--- src/rtl/text_banner_ctrl.sv ---
// text_banner_ctrl: maps each pixel onto a banner character slot and drives the shared
// glyph origin, while a frame-counted FSM shows, blinks and finally clears the banner.
module text_banner_ctrl #(
    parameter int NUM_CHARS     = 4,
    parameter int CHAR_W        = 26,
    parameter int CHAR_H        = 40,
    parameter int CHAR_GAP      = 6,
    parameter int BASE_Y        = 200,
    parameter int SHOW_FRAMES   = 180,
    parameter int BLINK_PERIOD  = 15,
    parameter int BLINK_TOGGLES = 6
) (
    input  logic        i_clk,
    input  logic        i_rst_n,
    input  logic [9:0]  i_x,
    input  logic [9:0]  i_y,
    input  logic        i_frame_tick,
    input  logic        i_start,
    input  logic [2:0]  i_msg_len,
    input  logic [9:0]  i_center_x,
    output logic [31:0] o_start_x,
    output logic [31:0] o_start_y,
    output logic [1:0]  o_slot_idx,
    output logic        o_slot_valid,
    output logic        o_busy,
    output logic        o_done
);
    localparam int PITCH = CHAR_W + CHAR_GAP;

    typedef enum logic [1:0] {
        S_IDLE,
        S_SHOW,
        S_BLINK
    } state_t;

    state_t        r_state, w_stateNext;
    logic [15:0]   r_frameCnt, w_frameCntNext;
    logic [7:0]    r_toggleCnt, w_toggleCntNext;
    logic          r_visible, w_visibleNext;
    logic          r_done, w_doneNext;
    logic [9:0]    r_left, w_leftNext;
    logic [2:0]    r_len, w_lenNext;

    logic          w_startOk;
    logic [10:0]   w_span;
    logic [10:0]   w_half;
    logic signed [10:0] w_leftS;
    logic [9:0]    w_leftClamped;

    logic [10:0]          w_slotLo [NUM_CHARS];
    logic [NUM_CHARS-1:0] w_slotHit;
    logic                 w_yIn;
    logic                 w_pixValid;
    logic [1:0]           w_hitIdx;
    logic [10:0]          w_hitX;

    logic [31:0]   r_startX;
    logic [31:0]   r_startY;
    logic [1:0]    r_slotIdx;
    logic          r_slotValid;

    assign w_startOk = i_start && (i_msg_len != 3'd0) &&
                       ({29'd0, i_msg_len} <= 32'(NUM_CHARS));

    // Banner width excludes the trailing gap; a left edge that would fall off screen pins to 0.
    assign w_span        = 11'(i_msg_len) * 11'(PITCH) - 11'(CHAR_GAP);
    assign w_half        = w_span >> 1;
    assign w_leftS       = $signed({1'b0, i_center_x}) - $signed(w_half);
    assign w_leftClamped = w_leftS[10] ? 10'd0 : w_leftS[9:0];

    always_ff @(posedge i_clk or negedge i_rst_n) begin
        if (!i_rst_n) begin
            r_state     <= S_IDLE;
            r_frameCnt  <= '0;
            r_toggleCnt <= '0;
            r_visible   <= 1'b0;
            r_done      <= 1'b0;
            r_left      <= '0;
            r_len       <= '0;
        end else begin
            r_state     <= w_stateNext;
            r_frameCnt  <= w_frameCntNext;
            r_toggleCnt <= w_toggleCntNext;
            r_visible   <= w_visibleNext;
            r_done      <= w_doneNext;
            r_left      <= w_leftNext;
            r_len       <= w_lenNext;
        end
    end

    // A valid start overrides any counter expiry in the same cycle and never produces done.
    always_comb begin
        w_stateNext     = r_state;
        w_frameCntNext  = r_frameCnt;
        w_toggleCntNext = r_toggleCnt;
        w_visibleNext   = r_visible;
        w_doneNext      = 1'b0;
        w_leftNext      = r_left;
        w_lenNext       = r_len;
        if (w_startOk) begin
            w_stateNext     = S_SHOW;
            w_frameCntNext  = '0;
            w_toggleCntNext = '0;
            w_visibleNext   = 1'b1;
            w_leftNext      = w_leftClamped;
            w_lenNext       = i_msg_len;
        end else begin
            case (r_state)
                S_IDLE: begin
                    w_visibleNext = 1'b0;
                end
                S_SHOW: begin
                    if (i_frame_tick) begin
                        if (r_frameCnt == 16'(SHOW_FRAMES - 1)) begin
                            w_stateNext     = S_BLINK;
                            w_frameCntNext  = '0;
                            w_toggleCntNext = '0;
                        end else begin
                            w_frameCntNext = r_frameCnt + 16'd1;
                        end
                    end
                end
                S_BLINK: begin
                    if (i_frame_tick) begin
                        if (r_frameCnt == 16'(BLINK_PERIOD - 1)) begin
                            w_frameCntNext  = '0;
                            w_visibleNext   = ~r_visible;
                            w_toggleCntNext = r_toggleCnt + 8'd1;
                            if (r_toggleCnt == 8'(BLINK_TOGGLES - 1)) begin
                                w_stateNext     = S_IDLE;
                                w_visibleNext   = 1'b0;
                                w_toggleCntNext = '0;
                                w_doneNext      = 1'b1;
                            end
                        end else begin
                            w_frameCntNext = r_frameCnt + 16'd1;
                        end
                    end
                end
                default: begin
                    w_stateNext   = S_IDLE;
                    w_visibleNext = 1'b0;
                end
            endcase
        end
    end

    // Slot bounds stay 11 bits wide so edges beyond column 1023 can never alias onto x.
    for (genvar k = 0; k < NUM_CHARS; k++) begin : g_slot
        assign w_slotLo[k]  = {1'b0, r_left} + 11'(k * PITCH);
        assign w_slotHit[k] = (3'(k) < r_len) &&
                              ({1'b0, i_x} >= w_slotLo[k]) &&
                              ({1'b0, i_x} < (w_slotLo[k] + 11'(CHAR_W)));
    end

    assign w_yIn = (i_y >= 10'(BASE_Y)) && (i_y < 10'(BASE_Y + CHAR_H));

    always_comb begin
        w_hitIdx = '0;
        w_hitX   = '0;
        for (int k = 0; k < NUM_CHARS; k++) begin
            if (w_slotHit[k]) begin
                w_hitIdx = 2'(k);
                w_hitX   = w_slotLo[k];
            end
        end
    end

    assign w_pixValid = (|w_slotHit) && w_yIn && r_visible;

    always_ff @(posedge i_clk or negedge i_rst_n) begin
        if (!i_rst_n) begin
            r_startX    <= '0;
            r_startY    <= '0;
            r_slotIdx   <= '0;
            r_slotValid <= 1'b0;
        end else begin
            r_slotValid <= w_pixValid;
            r_startX    <= w_pixValid ? {21'd0, w_hitX} : 32'd0;
            r_startY    <= w_pixValid ? 32'(BASE_Y) : 32'd0;
            r_slotIdx   <= w_pixValid ? w_hitIdx : 2'd0;
        end
    end

    assign o_start_x    = r_startX;
    assign o_start_y    = r_startY;
    assign o_slot_idx   = r_slotIdx;
    assign o_slot_valid = r_slotValid;
    assign o_busy       = (r_state != S_IDLE);
    assign o_done       = r_done;

endmodule

--- config.mk ---
export PLATFORM = asap7
export DESIGN_NAME = text_banner_ctrl
export DESIGN_NICKNAME = d
export VERILOG_FILES = /design/src/rtl/text_banner_ctrl.sv
export SDC_FILE = /design/constraint.sdc
export NUM_CORES = 1
export LEC_CHECK = 0
export BUFFER_PORTS_ARGS = -buffer_cell BUFx3_ASAP7_75t_R
export CAP_MARGIN = 20
export CORE_MARGIN = 1
export CORE_UTILIZATION = 52
export CORNER = BC
export CTS_CLUSTER_DIAMETER = 5
export DETAILED_ROUTE_END_ITERATION = 8
export PLACE_DENSITY = 0.88
export SYNTH_ARGS = -nofsm -noshare
export SYNTH_HDL_FRONTEND = slang
export SYNTH_SLANG_ARGS = --single-unit
--- constraint.sdc ---
# times in ps, capacitances in fF
create_clock -name i_clk -period 380 [get_ports i_clk]
set_clock_uncertainty 10 [all_clocks]
set_input_delay 38 -clock i_clk [delete_from_list [all_inputs] [get_ports i_clk]]
set_output_delay 38 -clock i_clk [all_outputs]
set_load 5 [all_outputs]
==> results of run 1 <==
[Yosys cell counts, drive strengths merged (3+ instances only)]
library cell  number  area share, %
AOI21             13            2.0
NAND3              3           0.80
OR4               10            1.3
DFFASRHQN         54             27
AND3              32            3.7
OA211             14            2.1
XOR2              15            3.1
OA21              30            4.0
OR3               25            2.9
OR2               25            2.9
AO22               5           0.86
OR5                3           0.46
AO32              11            1.7
INV               52            3.0
OAI22              6            1.1
MAJ               13            2.2
FA                 5            1.3
AO21              39            4.5
AO221             11            2.1
NOR2              16            1.8
XNOR2             22            4.6
AND5               4           0.61
OA22               6            1.1
AND4              18            2.4
AND2              29            3.3
AO211              3           0.91
OAI21             26            4.0
BUF               87            8.9
NAND2             28            3.3
[logic make-up after synthesis]
family | count (synthesis) | synth area share, %
simple gates | 193 | 23.4
compound gates | 173 | 26.6
buf+inv | 139 | 11.9
flops | 54 | 26.7
xor+xnor | 37 | 7.75
fa+ha+maj | 18 | 3.56
other cells | 2 | 0.114
[worst reg2reg max path: cells and delay by family (launching register included)]
family	cells	stage delay, ps
flip-flops	1	45
AND/OR/NAND/NOR	6	118
XOR/XNOR	1	34
buffers and inverters	1	20
adder cells (fa/ha/maj)	1	49
AO/OA/AOI/OAI	4	85
[flip-flops by register name, summed over array words and instances, names as in the netlist]
| register | flops |
|---|---|
| r_len | 3 |
| r_frameCnt | 16 |
| r_visible | 1 |
| o_start_x | 10 |
| o_slot_idx | 2 |
| o_start_y | 1 |
| r_toggleCnt | 8 |
| r_state | 2 |
| o_done | 1 |
| r_left | 10 |
[metal layers]
| layer | vias up | share of wire, % |
|---|---|---|
| M7 | - | 0 |
| M1 | 2195 | - |
| M3 | 420 | 51 |
| M6 | 0 | 0 |
| M2 | 3184 | 33 |
| M5 | 0 | 3.0 |
| M4 | 48 | 13 |
[worst max path at each step]
stage / from / to
5_1_grt: r_left[3] / o_start_x[6]
2_1_floorplan: r_left[3] / o_start_x[7]
3_5_place_dp: r_left[3] / o_start_x[6]
6_report: r_left[3] / o_start_x[6]
4_1_cts: r_left[3] / o_start_x[6]
3_3_place_gp: r_left[3] / o_start_x[8]
[stage by stage]
stage | setup slack [ps] | hold slack, ps | utilization, % | power [mW]
floorplan | -16.4 | 11.1 | - | 0.799
global placement | 16.8 | 30.6 | 57.6 | 0.839
global route | -0.173 | 0.816 | 58.4 | 0.999
CTS | 6.58 | 1.11 | 58.4 | 0.963
finish | 5.66 | -8.82 | 58.4 | 0.969
detailed placement | 11.1 | 30.3 | 57.6 | 0.850
[timing repair]
action                                  4_1_cts  5_1_grt
gates resized for setup                       0        1
hold buffers                                  4        0
endpoints found under the setup margin        0        4
hold endpoints to repair                      3        0
[final cells by class]
type | count | area [sq um] | area share, %
Sequential cell | 54 | 20.5 | 24.4
Inverter | 52 | 2.32 | 2.76
Tap cell | 88 | 2.57 | 3.06
Multi-Input combinational cell | 421 | 46.9 | 55.9
Tie cell | 105 | 4.59 | 5.47
Clock buffer | 6 | 0.685 | 0.816
Timing Repair Buffer | 72 | 6.24 | 7.43
Clock inverter | 2 | 0.146 | 0.174
[where the power goes]
group          leakage (nW)  internal, mW  switching (mW)
Combinational          39.2         0.304           0.333
Sequential             5.66         0.181          0.0358
Clock                 0.631        0.0466          0.0685
Total                  45.5         0.531           0.438
==> metrics.json, run 1 <==
{
  "outcome": {
    "outcome": "complete, but fails checks",
    "failed_checks": "negative hold slack"
  },
  "critical_path": {
    "worst-endpoint-arrival_ps": 395,
    "crit_path_max_fanout": 7,
    "critical_path.cell_chain": "OA211x2, OR2x2, OR3x1, FAx1, XOR2x2, NOR2x1, NAND2x1, AO211x2, AND4x2, BUFx3, OR3x1, OA211x2, OA21x2",
    "timing.critical_path.slowest_stage_cell": "FAx1_ASAP7_75t_R",
    "critical_path_depth": 13,
    "rrSetupSlack_ps": 6,
    "cp_slowest_stage_delay_ps": 49,
    "path_buf_inv": 1,
    "r2r_end": "o_start_x[6]",
    "cp.required_ps": 401,
    "criticalPathCategory": "flip-flop to flip-flop",
    "r2r.worst_path.cells": 13,
    "critPathCaptureType": "flip-flop",
    "worst_r2r_startpoint": "r_left[3]",
    "cp-start-kind": "flip-flop",
    "critPathTopFamily": "simple AND/OR/NAND/NOR gates"
  },
  "detailed_routing": {
    "m3_wirelength_microns": 784,
    "drc": 0,
    "dr_total_vias": 5847,
    "routed_wl_microns": 1530,
    "routed_wire_length_per_instance_microns": 1.92,
    "antenna_left": 0,
    "detail_route.first_pass.iterations": 4,
    "wl_m2_microns": 499,
    "wl_m4_microns": 203,
    "drtIter0Drc": 227,
    "via_per_inst": 7.31
  },
  "clocking": {
    "cts_max_level": 2,
    "cts_inserted_buffers": 5,
    "clk_path_buf_depth": 2,
    "clk-insertion-delay-late_ps": 45,
    "clock_tree_from_tritoncts": "built",
    "cts_post_setup_buffers_inserted": 0,
    "number_of_sinks_on_the_clock_net": 54,
    "worst_setup_hold_path_clk_slew_ps": 23,
    "clock_tree_root_buffer_cell": "BUFx4_ASAP7_75t_R"
  },
  "sta": {
    "timing.setup.tns_ps": 0,
    "whs_ps": -8.82,
    "setup_viol_count_final": 0,
    "period_needed_ps": 374,
    "report.final.slew_viol_count": 0,
    "achievable-frequency_ghz": 2.67,
    "remaining_max_slew_budget_at_the_tightest_pin_pct": 54.0,
    "final.period_utilization_pct": 98.5,
    "hold_violations": 6,
    "grt_setup_unrepaired": "true",
    "tightest_slew_ps": 147
  },
  "floorplanning": {
    "design.core.area_sq_um": 144,
    "design.portCount": 106,
    "die_h_microns": 14.1,
    "die_outline_area_sq_um": 200,
    "effective_utilization_at_floorplan_pct": 53.3,
    "chipWidth_microns": 14.1,
    "core.rowCount": 44
  },
  "place": {
    "place.gp.congestion": 0.607,
    "place_inst": 788,
    "dp_hpwl_microns": 1200,
    "post_dp_cell_area_sq_um": 82.8,
    "buffer_ports.inserted": 51
  },
  "layout": {
    "nets": 753,
    "diodes": 0,
    "drive_above_1_share_pct": 34.4,
    "layout.cells.most_common_list": "BUFx3_ASAP7_75t_R (68), DFFASRHQNx1_ASAP7_75t_R (54), TIEHIx1_ASAP7_75t_R (54), INVx1_ASAP7_75t_R (51), TIELOx1_ASAP7_75t_R (51)",
    "fill_cells": 718,
    "mostFrequentLayoutCell": "BUFx3_ASAP7_75t_R",
    "design_area_sq_um": 84.0,
    "final_cells": 800,
    "area_growth_syn_to_layout_pct": 9.63
  },
  "min_path": {
    "min_path_type": "input pin to async pin"
  },
  "pwr": {
    "vdd.ir_drop.worst_mv": 3.33,
    "power-per-cell-area_nw_per_um2": 11500,
    "cellLeakagePower_nw": 45.5
  },
  "grt": {
    "gr-usage-all-layers_pct": 9.29,
    "globalRoutem3Util_pct": 19.7,
    "global_route.usage.m2_pct": 21.1,
    "maximum_number_of_pins_on_one_net_before_global_route_repair": 55,
    "globalRoute.totalOverflow": 0,
    "grt_first_pass_wirelength_microns": 2500,
    "first_global_vias": 5336,
    "m4_usage_pct": 2.56,
    "gr-max-usage-layer": "M2"
  },
  "yosys": {
    "total_of_flip_flops_plus_latches_after_synthesis": 54,
    "synth_cell_types": 44,
    "postSynth.asyncResetShare_pct": 100,
    "yosys_warnings": 1,
    "synth_area_per_cell_sq_um": 0.124,
    "ys_seq_area_share_pct": 26.7,
    "synthFlopType": "DFFASRHQNx1_ASAP7_75t_R",
    "post_synth_instance_area_sq_um": 76.6,
    "syn-instance-count": 616
  },
  "job": {
    "maxCapViolations": 0
  }
}
Power figures use the tool's default switching activity.
==> run 2: changes to the inputs <==
--- a/config.mk
+++ b/config.mk
@@ -12,7 +12,7 @@
 export CORNER = BC
 export CTS_CLUSTER_DIAMETER = 5
 export DETAILED_ROUTE_END_ITERATION = 8
-export PLACE_DENSITY = 0.88
+export PLACE_DENSITY = 0.79
 export SYNTH_ARGS = -nofsm -noshare
 export SYNTH_HDL_FRONTEND = slang
 export SYNTH_SLANG_ARGS = --single-unit
==> metrics.json, run 2 (synthesis gave the netlist of run 1 again) <==
{
  "critical_path": {
    "critical_path.cell_chain": {"value": "OA211x2, OR2x2, OR3x1, FAx1, BUFx3, XOR2x2, NOR2x1, NAND2x1, AO211x2, AND4x2, BUFx3, OR2x2, OA211x2, OA21x2", "change": "was OA211x2, OR2x2, OR3x1, FAx1, XOR2x2, NOR2x1, NAND2x1, AO211x2, AND4x2, BUFx3, OR3x1, OA211x2, OA21x2"},
    "worst-endpoint-arrival": {"value": 392, "unit": "ps", "change": "was 395 ps"},
    "criticalPathCategory": {"value": "flip-flop to flip-flop", "change": "unchanged"},
    "r2r_end": {"value": "o_start_x[6]", "change": "unchanged"},
    "worst_r2r_startpoint": {"value": "r_left[3]", "change": "unchanged"},
    "critPathTopFamily": {"value": "simple AND/OR/NAND/NOR gates", "change": "unchanged"},
    "rrSetupSlack": {"value": 9, "unit": "ps", "change": "was 6 ps"},
    "path_buf_inv": {"value": 2, "change": "was 1"},
    "cp-start-kind": {"value": "flip-flop", "change": "unchanged"},
    "crit_path_max_fanout": {"value": 6, "change": "was 7"},
    "timing.critical_path.slowest_stage_cell": {"value": "DFFASRHQNx1_ASAP7_75t_R", "change": "was FAx1_ASAP7_75t_R"},
    "cp.required": {"value": 401, "unit": "ps", "change": "about the same"},
    "cp_slowest_stage_delay": {"value": 45, "unit": "ps", "change": "was 49 ps"},
    "critPathCaptureType": {"value": "flip-flop", "change": "unchanged"},
    "r2r.worst_path.cells": {"value": 14, "change": "was 13"}
  },
  "grt": {
    "gr-usage-all-layers": {"value": 9.38, "unit": "%", "change": "was 9.29%"},
    "grt_first_pass_wirelength": {"value": 2490, "unit": "microns", "change": "was 2500 microns"},
    "maximum_number_of_pins_on_one_net_before_global_route_repair": {"value": 55, "change": "unchanged"},
    "globalRoute.totalOverflow": {"value": 0, "change": "unchanged"},
    "first_global_vias": {"value": 5349, "change": "was 5336"}
  },
  "floorplanning": {
    "die_outline_area": {"value": 200, "unit": "sq um", "change": "unchanged"},
    "design.portCount": {"value": 106, "change": "unchanged"},
    "effective_utilization_at_floorplan": {"value": 53.3, "unit": "%", "change": "unchanged"},
    "die_h": {"value": 14.1, "unit": "microns", "change": "unchanged"},
    "core.rowCount": {"value": 44, "change": "unchanged"},
    "design.core.area": {"value": 144, "unit": "sq um", "change": "unchanged"},
    "chipWidth": {"value": 14.1, "unit": "microns", "change": "unchanged"}
  },
  "sta": {
    "hold_violations": {"value": 0, "change": "was 6"},
    "period_needed": {"value": 371, "unit": "ps", "change": "was 374 ps"},
    "final.period_utilization": {"value": 97.6, "unit": "%", "change": "was 98.5%"},
    "achievable-frequency": {"value": 2.70, "unit": "GHz", "change": "was 2.67 GHz"},
    "grt_setup_unrepaired": {"value": "false", "change": "was true"},
    "tightest_slew": {"value": 149, "unit": "ps", "change": "was 147 ps"},
    "remaining_max_slew_budget_at_the_tightest_pin": {"value": 53.4, "unit": "%", "change": "was 54.0%"},
    "setup_viol_count_final": {"value": 0, "change": "unchanged"},
    "report.final.slew_viol_count": {"value": 0, "change": "unchanged"}
  },
  "pwr": {
    "switching_share": {"value": 45.4, "unit": "%", "change": "was 45.2%"},
    "total_power": {"value": 956, "unit": "uW", "change": "was 969 uW"},
    "pwr-share-comb": {"value": 66.6, "unit": "%", "change": "was 65.7%"},
    "cellLeakagePower": {"value": 45.5, "unit": "nW", "change": "about the same"},
    "internal_power": {"value": 522, "unit": "uW", "change": "was 531 uW"},
    "vdd.ir_drop.worst": {"value": 2.44, "unit": "mV", "change": "was 3.33 mV"},
    "power-per-cell-area": {"value": 11400, "unit": "nW/um^2", "change": "was 11500 nW/um^2"},
    "net-switching-power": {"value": 434, "unit": "uW", "change": "was 438 uW"},
    "pwr-share-clk": {"value": 10.7, "unit": "%", "change": "was 11.9%"},
    "power_frac_seq": {"value": 22.6, "unit": "%", "change": "was 22.4%"}
  },
  "place": {
    "place.gp.congestion": {"value": 0.578, "change": "was 0.607"},
    "place_inst": {"value": 787, "change": "was 788"},
    "post_dp_cell_area": {"value": 82.7, "unit": "sq um", "change": "was 82.8 sq um"},
    "buffer_ports.inserted": {"value": 51, "change": "unchanged"},
    "dp_hpwl": {"value": 1190, "unit": "microns", "change": "was 1200 microns"}
  },
  "clocking": {
    "worst_setup_hold_path_clk_slew": {"value": 22, "unit": "ps", "change": "was 23 ps"},
    "cts_inserted_buffers": {"value": 5, "change": "unchanged"},
    "number_of_sinks_on_the_clock_net": {"value": 54, "change": "unchanged"},
    "cts_max_level": {"value": 2, "change": "unchanged"},
    "clk-insertion-delay-late": {"value": 45, "unit": "ps", "change": "about the same"},
    "clk_path_buf_depth": {"value": 2, "change": "unchanged"},
    "clock_tree_root_buffer_cell": {"value": "BUFx4_ASAP7_75t_R", "change": "unchanged"},
    "clock_tree_from_tritoncts": {"value": "built", "change": "unchanged"}
  },
  "min_path": {
    "min_path_cells": 3,
    "min_path_type": {"value": "input pin to flip-flop", "change": "was input pin to async pin"},
    "min_from": "i_center_x[3]",
    "min_to": "r_left[3]"
  },
  "detailed_routing": {
    "dr_total_vias": {"value": 5832, "change": "was 5847"},
    "routed_wl": {"value": 1550, "unit": "microns", "change": "was 1530 microns"},
    "via_per_inst": {"value": 7.28, "change": "was 7.31"},
    "drc": {"value": 0, "change": "unchanged"},
    "detail_route.first_pass.iterations": {"value": 4, "change": "unchanged"},
    "routed_wire_length_per_instance": {"value": 1.94, "unit": "microns", "change": "was 1.92 microns"},
    "drtIter0Drc": {"value": 199, "change": "was 227"},
    "antenna_left": {"value": 0, "change": "unchanged"}
  },
  "layout": {
    "fill_cells": {"value": 797, "change": "was 718"},
    "diodes": {"value": 0, "change": "unchanged"},
    "registers.top_by_ff_count": {"value": "r_frameCnt", "change": "unchanged"},
    "final_cells": {"value": 801, "change": "was 800"},
    "drive_above_1_share": {"value": 34.5, "unit": "%", "change": "was 34.4%"},
    "area_growth_syn_to_layout": {"value": 9.63, "unit": "%", "change": "unchanged"},
    "design_area": {"value": 84.0, "unit": "sq um", "change": "unchanged"},
    "layout.cells.most_common_list": {"value": "BUFx3_ASAP7_75t_R (69), DFFASRHQNx1_ASAP7_75t_R (54), TIEHIx1_ASAP7_75t_R (54), INVx1_ASAP7_75t_R (51), TIELOx1_ASAP7_75t_R (51)", "change": "was BUFx3_ASAP7_75t_R (68), DFFASRHQNx1_ASAP7_75t_R (54), TIEHIx1_ASAP7_75t_R (54), INVx1_ASAP7_75t_R (51), TIELOx1_ASAP7_75t_R (51)"},
    "nets": {"value": 755, "change": "was 753"},
    "largest_register_ffs": {"value": 16, "change": "unchanged"},
    "mostFrequentLayoutCell": {"value": "BUFx3_ASAP7_75t_R", "change": "unchanged"}
  },
  "job": {
    "maxCapViolations": {"value": 0, "change": "unchanged"}
  },
  "outcome": {
    "outcome": {"value": "finished, final reports clean", "change": "was complete, but fails checks"}
  }
}
[run 2: changes by cell type in the layout (fill, tap and decap cells not counted)]
| cell | change |
|---|---|
| BUFx2_ASAP7_75t_R | +2 |
| BUFx3_ASAP7_75t_R | +1 |
| BUFx8_ASAP7_75t_R | -1 |
| INVx4_ASAP7_75t_R | +1 |
| INVx3_ASAP7_75t_R | -2 |
[run 2: metrics by stage]
stage | setup WS [ps] | TNS [ps] | utilization (%) | hold slack (ps)
5_1_grt | 0.0621 | 0 | 58.4 | 0.446
6_report | 9.22 | 0 | 58.4 | 1.96
2_1_floorplan | -16.4 | -65.5 | - | 11.1
3_3_place_gp | 17.3 | 0 | 57.6 | 31.1
3_5_place_dp | 14.1 | 0 | 57.6 | 31.8
4_1_cts | 9.70 | 0 | 58.2 | 1.44
[run 2: worst max-delay path by stage]
stage | start | end | slack (ps) | cells past startpoint
finish | r_left[3] | o_start_x[6] | 9 | 14
global route | r_left[3] | o_start_x[6] | 0.06 | 14
CTS | r_left[3] | o_start_x[6] | 10 | 13
detailed placement | r_left[3] | o_start_x[6] | 14 | 13
global placement | r_left[3] | o_start_x[6] | 17 | 13
floorplan | r_left[3] | o_start_x[7] | -16 | 16
[run 2: cell type report]
type | instances | area, sq um | area share [%]
Clock buffer | 6 | 0.583 | 0.695
Inverter | 52 | 2.32 | 2.76
Tie cell | 105 | 4.59 | 5.47
Multi-Input combinational cell | 421 | 46.9 | 55.9
Tap cell | 88 | 2.57 | 3.06
Sequential cell | 54 | 20.5 | 24.4
Clock inverter | 1 | 0.0875 | 0.104
Timing Repair Buffer | 74 | 6.40 | 7.62
[run 2: what timing repair did]
action,4_1_cts,5_1_grt
hold buffers,4,1
setup buffers,0,2
resized for setup,0,1
endpoints found under the hold margin,3,2
setup endpoints to repair,0,3
[run 2: worst reg2reg max path, stage delays in order, from the launching register on]
cell                     delay, ps
DFFASRHQNx1_ASAP7_75t_R         45
OA211x2_ASAP7_75t_R             31
OR2x2_ASAP7_75t_R               21
OR3x1_ASAP7_75t_R               26
FAx1_ASAP7_75t_R                37
BUFx3_ASAP7_75t_R               19
XOR2x2_ASAP7_75t_R              24
NOR2x1_ASAP7_75t_R              11
NAND2x1_ASAP7_75t_R             16
AO211x2_ASAP7_75t_R             19
AND4x2_ASAP7_75t_R              31
BUFx3_ASAP7_75t_R               20
OR2x2_ASAP7_75t_R               15
OA211x2_ASAP7_75t_R             18
OA21x2_ASAP7_75t_R              15
[run 2: per-layer routing]
layer / wire [microns] / up-vias / GRT usage (%)
M1: - / 2199 / -
M2: 543 / 3157 / 21.3
M3: 762 / 422 / 19.2
M4: 202 / 54 / 3.00
M5: 44 / 0 / 2.14
M6: 0 / 0 / 0
M7: 0 / - / 0
[run 2: power by group through the flow]
stage,Sequential [mW],Clock (mW),Combinational (mW)
final,0.217,0.102,0.637
after floorplan,0.217,0,0.582
after detailed placement,0.221,0,0.628
after global routing,0.219,0.109,0.661
after CTS,0.217,0.104,0.630
after global placement,0.221,0,0.619
==> run 3: changes to the inputs <==
--- a/config.mk
+++ b/config.mk
@@ -8,11 +8,11 @@
 export BUFFER_PORTS_ARGS = -buffer_cell BUFx3_ASAP7_75t_R
 export CAP_MARGIN = 20
 export CORE_MARGIN = 1
-export CORE_UTILIZATION = 52
+export CORE_UTILIZATION = 51
 export CORNER = BC
 export CTS_CLUSTER_DIAMETER = 5
 export DETAILED_ROUTE_END_ITERATION = 8
-export PLACE_DENSITY = 0.79
+export PLACE_DENSITY = 0.78
 export SYNTH_ARGS = -nofsm -noshare
 export SYNTH_HDL_FRONTEND = slang
 export SYNTH_SLANG_ARGS = --single-unit
==> metrics.json, run 3 (synthesis gave the netlist of run 1 again) <==
{
  "layout": {
    "layout.cells.most_common_list": {"value": "BUFx3_ASAP7_75t_R (68), DFFASRHQNx1_ASAP7_75t_R (54), TIEHIx1_ASAP7_75t_R (54), INVx1_ASAP7_75t_R (51), TIELOx1_ASAP7_75t_R (51)", "change": "was BUFx3_ASAP7_75t_R (69), DFFASRHQNx1_ASAP7_75t_R (54), TIEHIx1_ASAP7_75t_R (54), INVx1_ASAP7_75t_R (51), TIELOx1_ASAP7_75t_R (51)"},
    "register_area": {"value": 20.5, "unit": "sq um", "change": "unchanged"},
    "diodes": {"value": 0, "change": "unchanged"},
    "multi_input_comb_area": {"value": 46.9, "unit": "sq um", "change": "unchanged"},
    "nets": {"value": 753, "change": "was 755"},
    "registers.top_by_ff_count": {"value": "r_frameCnt", "change": "unchanged"},
    "design_area": {"value": 84.2, "unit": "sq um", "change": "was 84.0 sq um"},
    "mostFrequentLayoutCell": {"value": "BUFx3_ASAP7_75t_R", "change": "unchanged"},
    "area_growth_syn_to_layout": {"value": 9.92, "unit": "%", "change": "was 9.63%"},
    "fill_cells": {"value": 790, "change": "was 797"},
    "final_cells": {"value": 802, "change": "was 801"},
    "largest_register_ffs": {"value": 16, "change": "unchanged"},
    "drive_above_1_share": {"value": 34.4, "unit": "%", "change": "was 34.5%"}
  },
  "sta": {
    "achievable-frequency": {"value": 2.72, "unit": "GHz", "change": "was 2.70 GHz"},
    "period_needed": {"value": 368, "unit": "ps", "change": "was 371 ps"},
    "whs": {"value": -9.12, "unit": "ps", "change": "was 1.96 ps"},
    "tightest_slew": {"value": 149, "unit": "ps", "change": "about the same"},
    "hold_violations": {"value": 6, "change": "was 0"},
    "remaining_max_slew_budget_at_the_tightest_pin": {"value": 53.4, "unit": "%", "change": "about the same"},
    "setup_viol_count_final": {"value": 0, "change": "unchanged"},
    "grt_setup_unrepaired": {"value": "false", "change": "unchanged"},
    "final.period_utilization": {"value": 96.9, "unit": "%", "change": "was 97.6%"},
    "report.final.slew_viol_count": {"value": 0, "change": "unchanged"}
  },
  "critical_path": {
    "crit_path_max_fanout": {"value": 7, "change": "was 6"},
    "worst-endpoint-arrival": {"value": 389, "unit": "ps", "change": "was 392 ps"},
    "cp-start-kind": {"value": "flip-flop", "change": "unchanged"},
    "critPathCaptureType": {"value": "flip-flop", "change": "unchanged"},
    "path_buf_inv": {"value": 0, "change": "was 2"},
    "critPathTopFamily": {"value": "simple AND/OR/NAND/NOR gates", "change": "unchanged"},
    "cp_slowest_stage_delay": {"value": 45, "unit": "ps", "change": "about the same"},
    "critical_path.cell_chain": {"value": "OA211x2, OR2x2, OR3x1, FAx1, XOR2x2, NOR2x1, NAND2x1, AO211x2, AND4x2, AO221x1, AND3x1, OA31x2", "change": "was OA211x2, OR2x2, OR3x1, FAx1, BUFx3, XOR2x2, NOR2x1, NAND2x1, AO211x2, AND4x2, BUFx3, OR2x2, OA211x2, OA21x2"},
    "timing.critical_path.slowest_stage_cell": {"value": "FAx1_ASAP7_75t_R", "change": "was DFFASRHQNx1_ASAP7_75t_R"},
    "criticalPathCategory": {"value": "flip-flop to flip-flop", "change": "unchanged"},
    "cp.required": {"value": 400, "unit": "ps", "change": "was 401 ps"},
    "rrSetupSlack": {"value": 12, "unit": "ps", "change": "was 9 ps"}
  },
  "outcome": {
    "outcome": {"value": "complete, but fails checks", "change": "was finished, final reports clean"},
    "failed_checks": "negative hold slack"
  },
  "grt": {
    "maximum_number_of_pins_on_one_net_before_global_route_repair": {"value": 55, "change": "unchanged"},
    "globalRoute.totalOverflow": {"value": 0, "change": "unchanged"},
    "first_global_vias": {"value": 5262, "change": "was 5349"},
    "gr-usage-all-layers": {"value": 9.00, "unit": "%", "change": "was 9.38%"},
    "grt_first_pass_wirelength": {"value": 2500, "unit": "microns", "change": "was 2490 microns"}
  },
  "place": {
    "dp_hpwl": {"value": 1180, "unit": "microns", "change": "was 1190 microns"},
    "post_dp_cell_area": {"value": 82.8, "unit": "sq um", "change": "was 82.7 sq um"},
    "place_inst": {"value": 789, "change": "was 787"},
    "place.gp.congestion": {"value": 0.568, "change": "was 0.578"},
    "buffer_ports.inserted": {"value": 51, "change": "unchanged"}
  },
  "detailed_routing": {
    "dr_total_vias": {"value": 5837, "change": "was 5832"},
    "via_per_inst": {"value": 7.28, "change": "about the same"},
    "drtIter0Drc": {"value": 146, "change": "was 199"},
    "antenna_left": {"value": 0, "change": "unchanged"},
    "detail_route.first_pass.iterations": {"value": 4, "change": "unchanged"},
    "routed_wire_length_per_instance": {"value": 1.92, "unit": "microns", "change": "was 1.94 microns"},
    "routed_wl": {"value": 1540, "unit": "microns", "change": "was 1550 microns"},
    "drc": {"value": 0, "change": "unchanged"}
  },
  "pwr": {
    "power-per-cell-area": {"value": 11700, "unit": "nW/um^2", "change": "was 11400 nW/um^2"},
    "vdd.ir_drop.worst": {"value": 2.69, "unit": "mV", "change": "was 2.44 mV"},
    "total_power": {"value": 982, "unit": "uW", "change": "was 956 uW"},
    "cellLeakagePower": {"value": 45.7, "unit": "nW", "change": "was 45.5 nW"}
  },
  "clocking": {
    "clock_tree_from_tritoncts": {"value": "built", "change": "unchanged"},
    "clk-insertion-delay-late": {"value": 44, "unit": "ps", "change": "was 45 ps"},
    "cts_inserted_buffers": {"value": 5, "change": "unchanged"},
    "clock_tree_root_buffer_cell": {"value": "BUFx4_ASAP7_75t_R", "change": "unchanged"},
    "worst_setup_hold_path_clk_slew": {"value": 22, "unit": "ps", "change": "about the same"},
    "number_of_sinks_on_the_clock_net": {"value": 54, "change": "unchanged"},
    "cts_max_level": {"value": 2, "change": "unchanged"},
    "clk_path_buf_depth": {"value": 2, "change": "unchanged"}
  },
  "floorplanning": {
    "chipWidth": {"value": 14.3, "unit": "microns", "change": "was 14.1 microns"},
    "core.rowCount": {"value": 45, "change": "was 44"},
    "die_outline_area": {"value": 203, "unit": "sq um", "change": "was 200 sq um"},
    "effective_utilization_at_floorplan": {"value": 51.7, "unit": "%", "change": "was 53.3%"},
    "design.core.area": {"value": 148, "unit": "sq um", "change": "was 144 sq um"},
    "design.portCount": {"value": 106, "change": "unchanged"},
    "die_h": {"value": 14.3, "unit": "microns", "change": "was 14.1 microns"}
  },
  "job": {
    "maxCapViolations": {"value": 0, "change": "unchanged"}
  },
  "min_path": {
    "min_path_type": {"value": "input pin to async pin", "change": "was input pin to flip-flop"}
  }
}
## run 3: changes by cell type in the layout (fill, tap and decap cells not counted), sizes merged
cell  delta
INV      -1
## run 3: per-layer routing
layer	track usage, %	routed length (microns)	up-vias
M5	1.61	37	0
M3	18.3	757	416
M6	0	0	0
M4	2.10	168	42
M7	0	0	-
M2	21.6	572	3185
M1	-	-	2194
## run 3: path summary, 6_finish.rpt
kind / from / to / depth (start not counted)
max: r_left[3] / o_start_x[8] / 12
min: i_rst_n / r_frameCnt[1] / 1
max reg2reg: r_left[3] / o_start_x[8] / 12
min reg2reg: r_toggleCnt[7] / r_toggleCnt[7] / 1
max in group asynchronous: i_rst_n / r_frameCnt[12] / 1
min in group i_clk: i_center_x[3] / r_left[3] / 3
## run 3: per-stage QoR
step	utilization, %	TNS [ps]	worst slack, ps
detailed placement	55.8	0	11.8
floorplan	-	-65.5	-16.4
global route	56.8	0	1.93
CTS	56.7	0	7.11
finish	56.8	0	11.8
global placement	55.8	0	16.5
## run 3: cell type report
type / count / area share [%]
tie: 105 / 5.46
timing repair buffer: 72 / 7.41
clock buffer: 8 / 1.18
tap: 90 / 3.12
multi-input combinational: 421 / 55.8
sequential: 54 / 24.3
inverter: 52 / 2.75
## run 3: report_power, final
part	switching (mW)	internal, mW	leakage, nW	total, mW
clock network	0.0650	0.0647	0.805	0.130
logic	0.332	0.304	39.2	0.636
registers	0.0353	0.181	5.66	0.216
## run 3: timing repair
action,CTS,global route
gates resized for setup,0,1
endpoints found under the hold margin,3,0
hold buffers,4,0
setup buffers,0,1
endpoints found under the setup margin,0,7
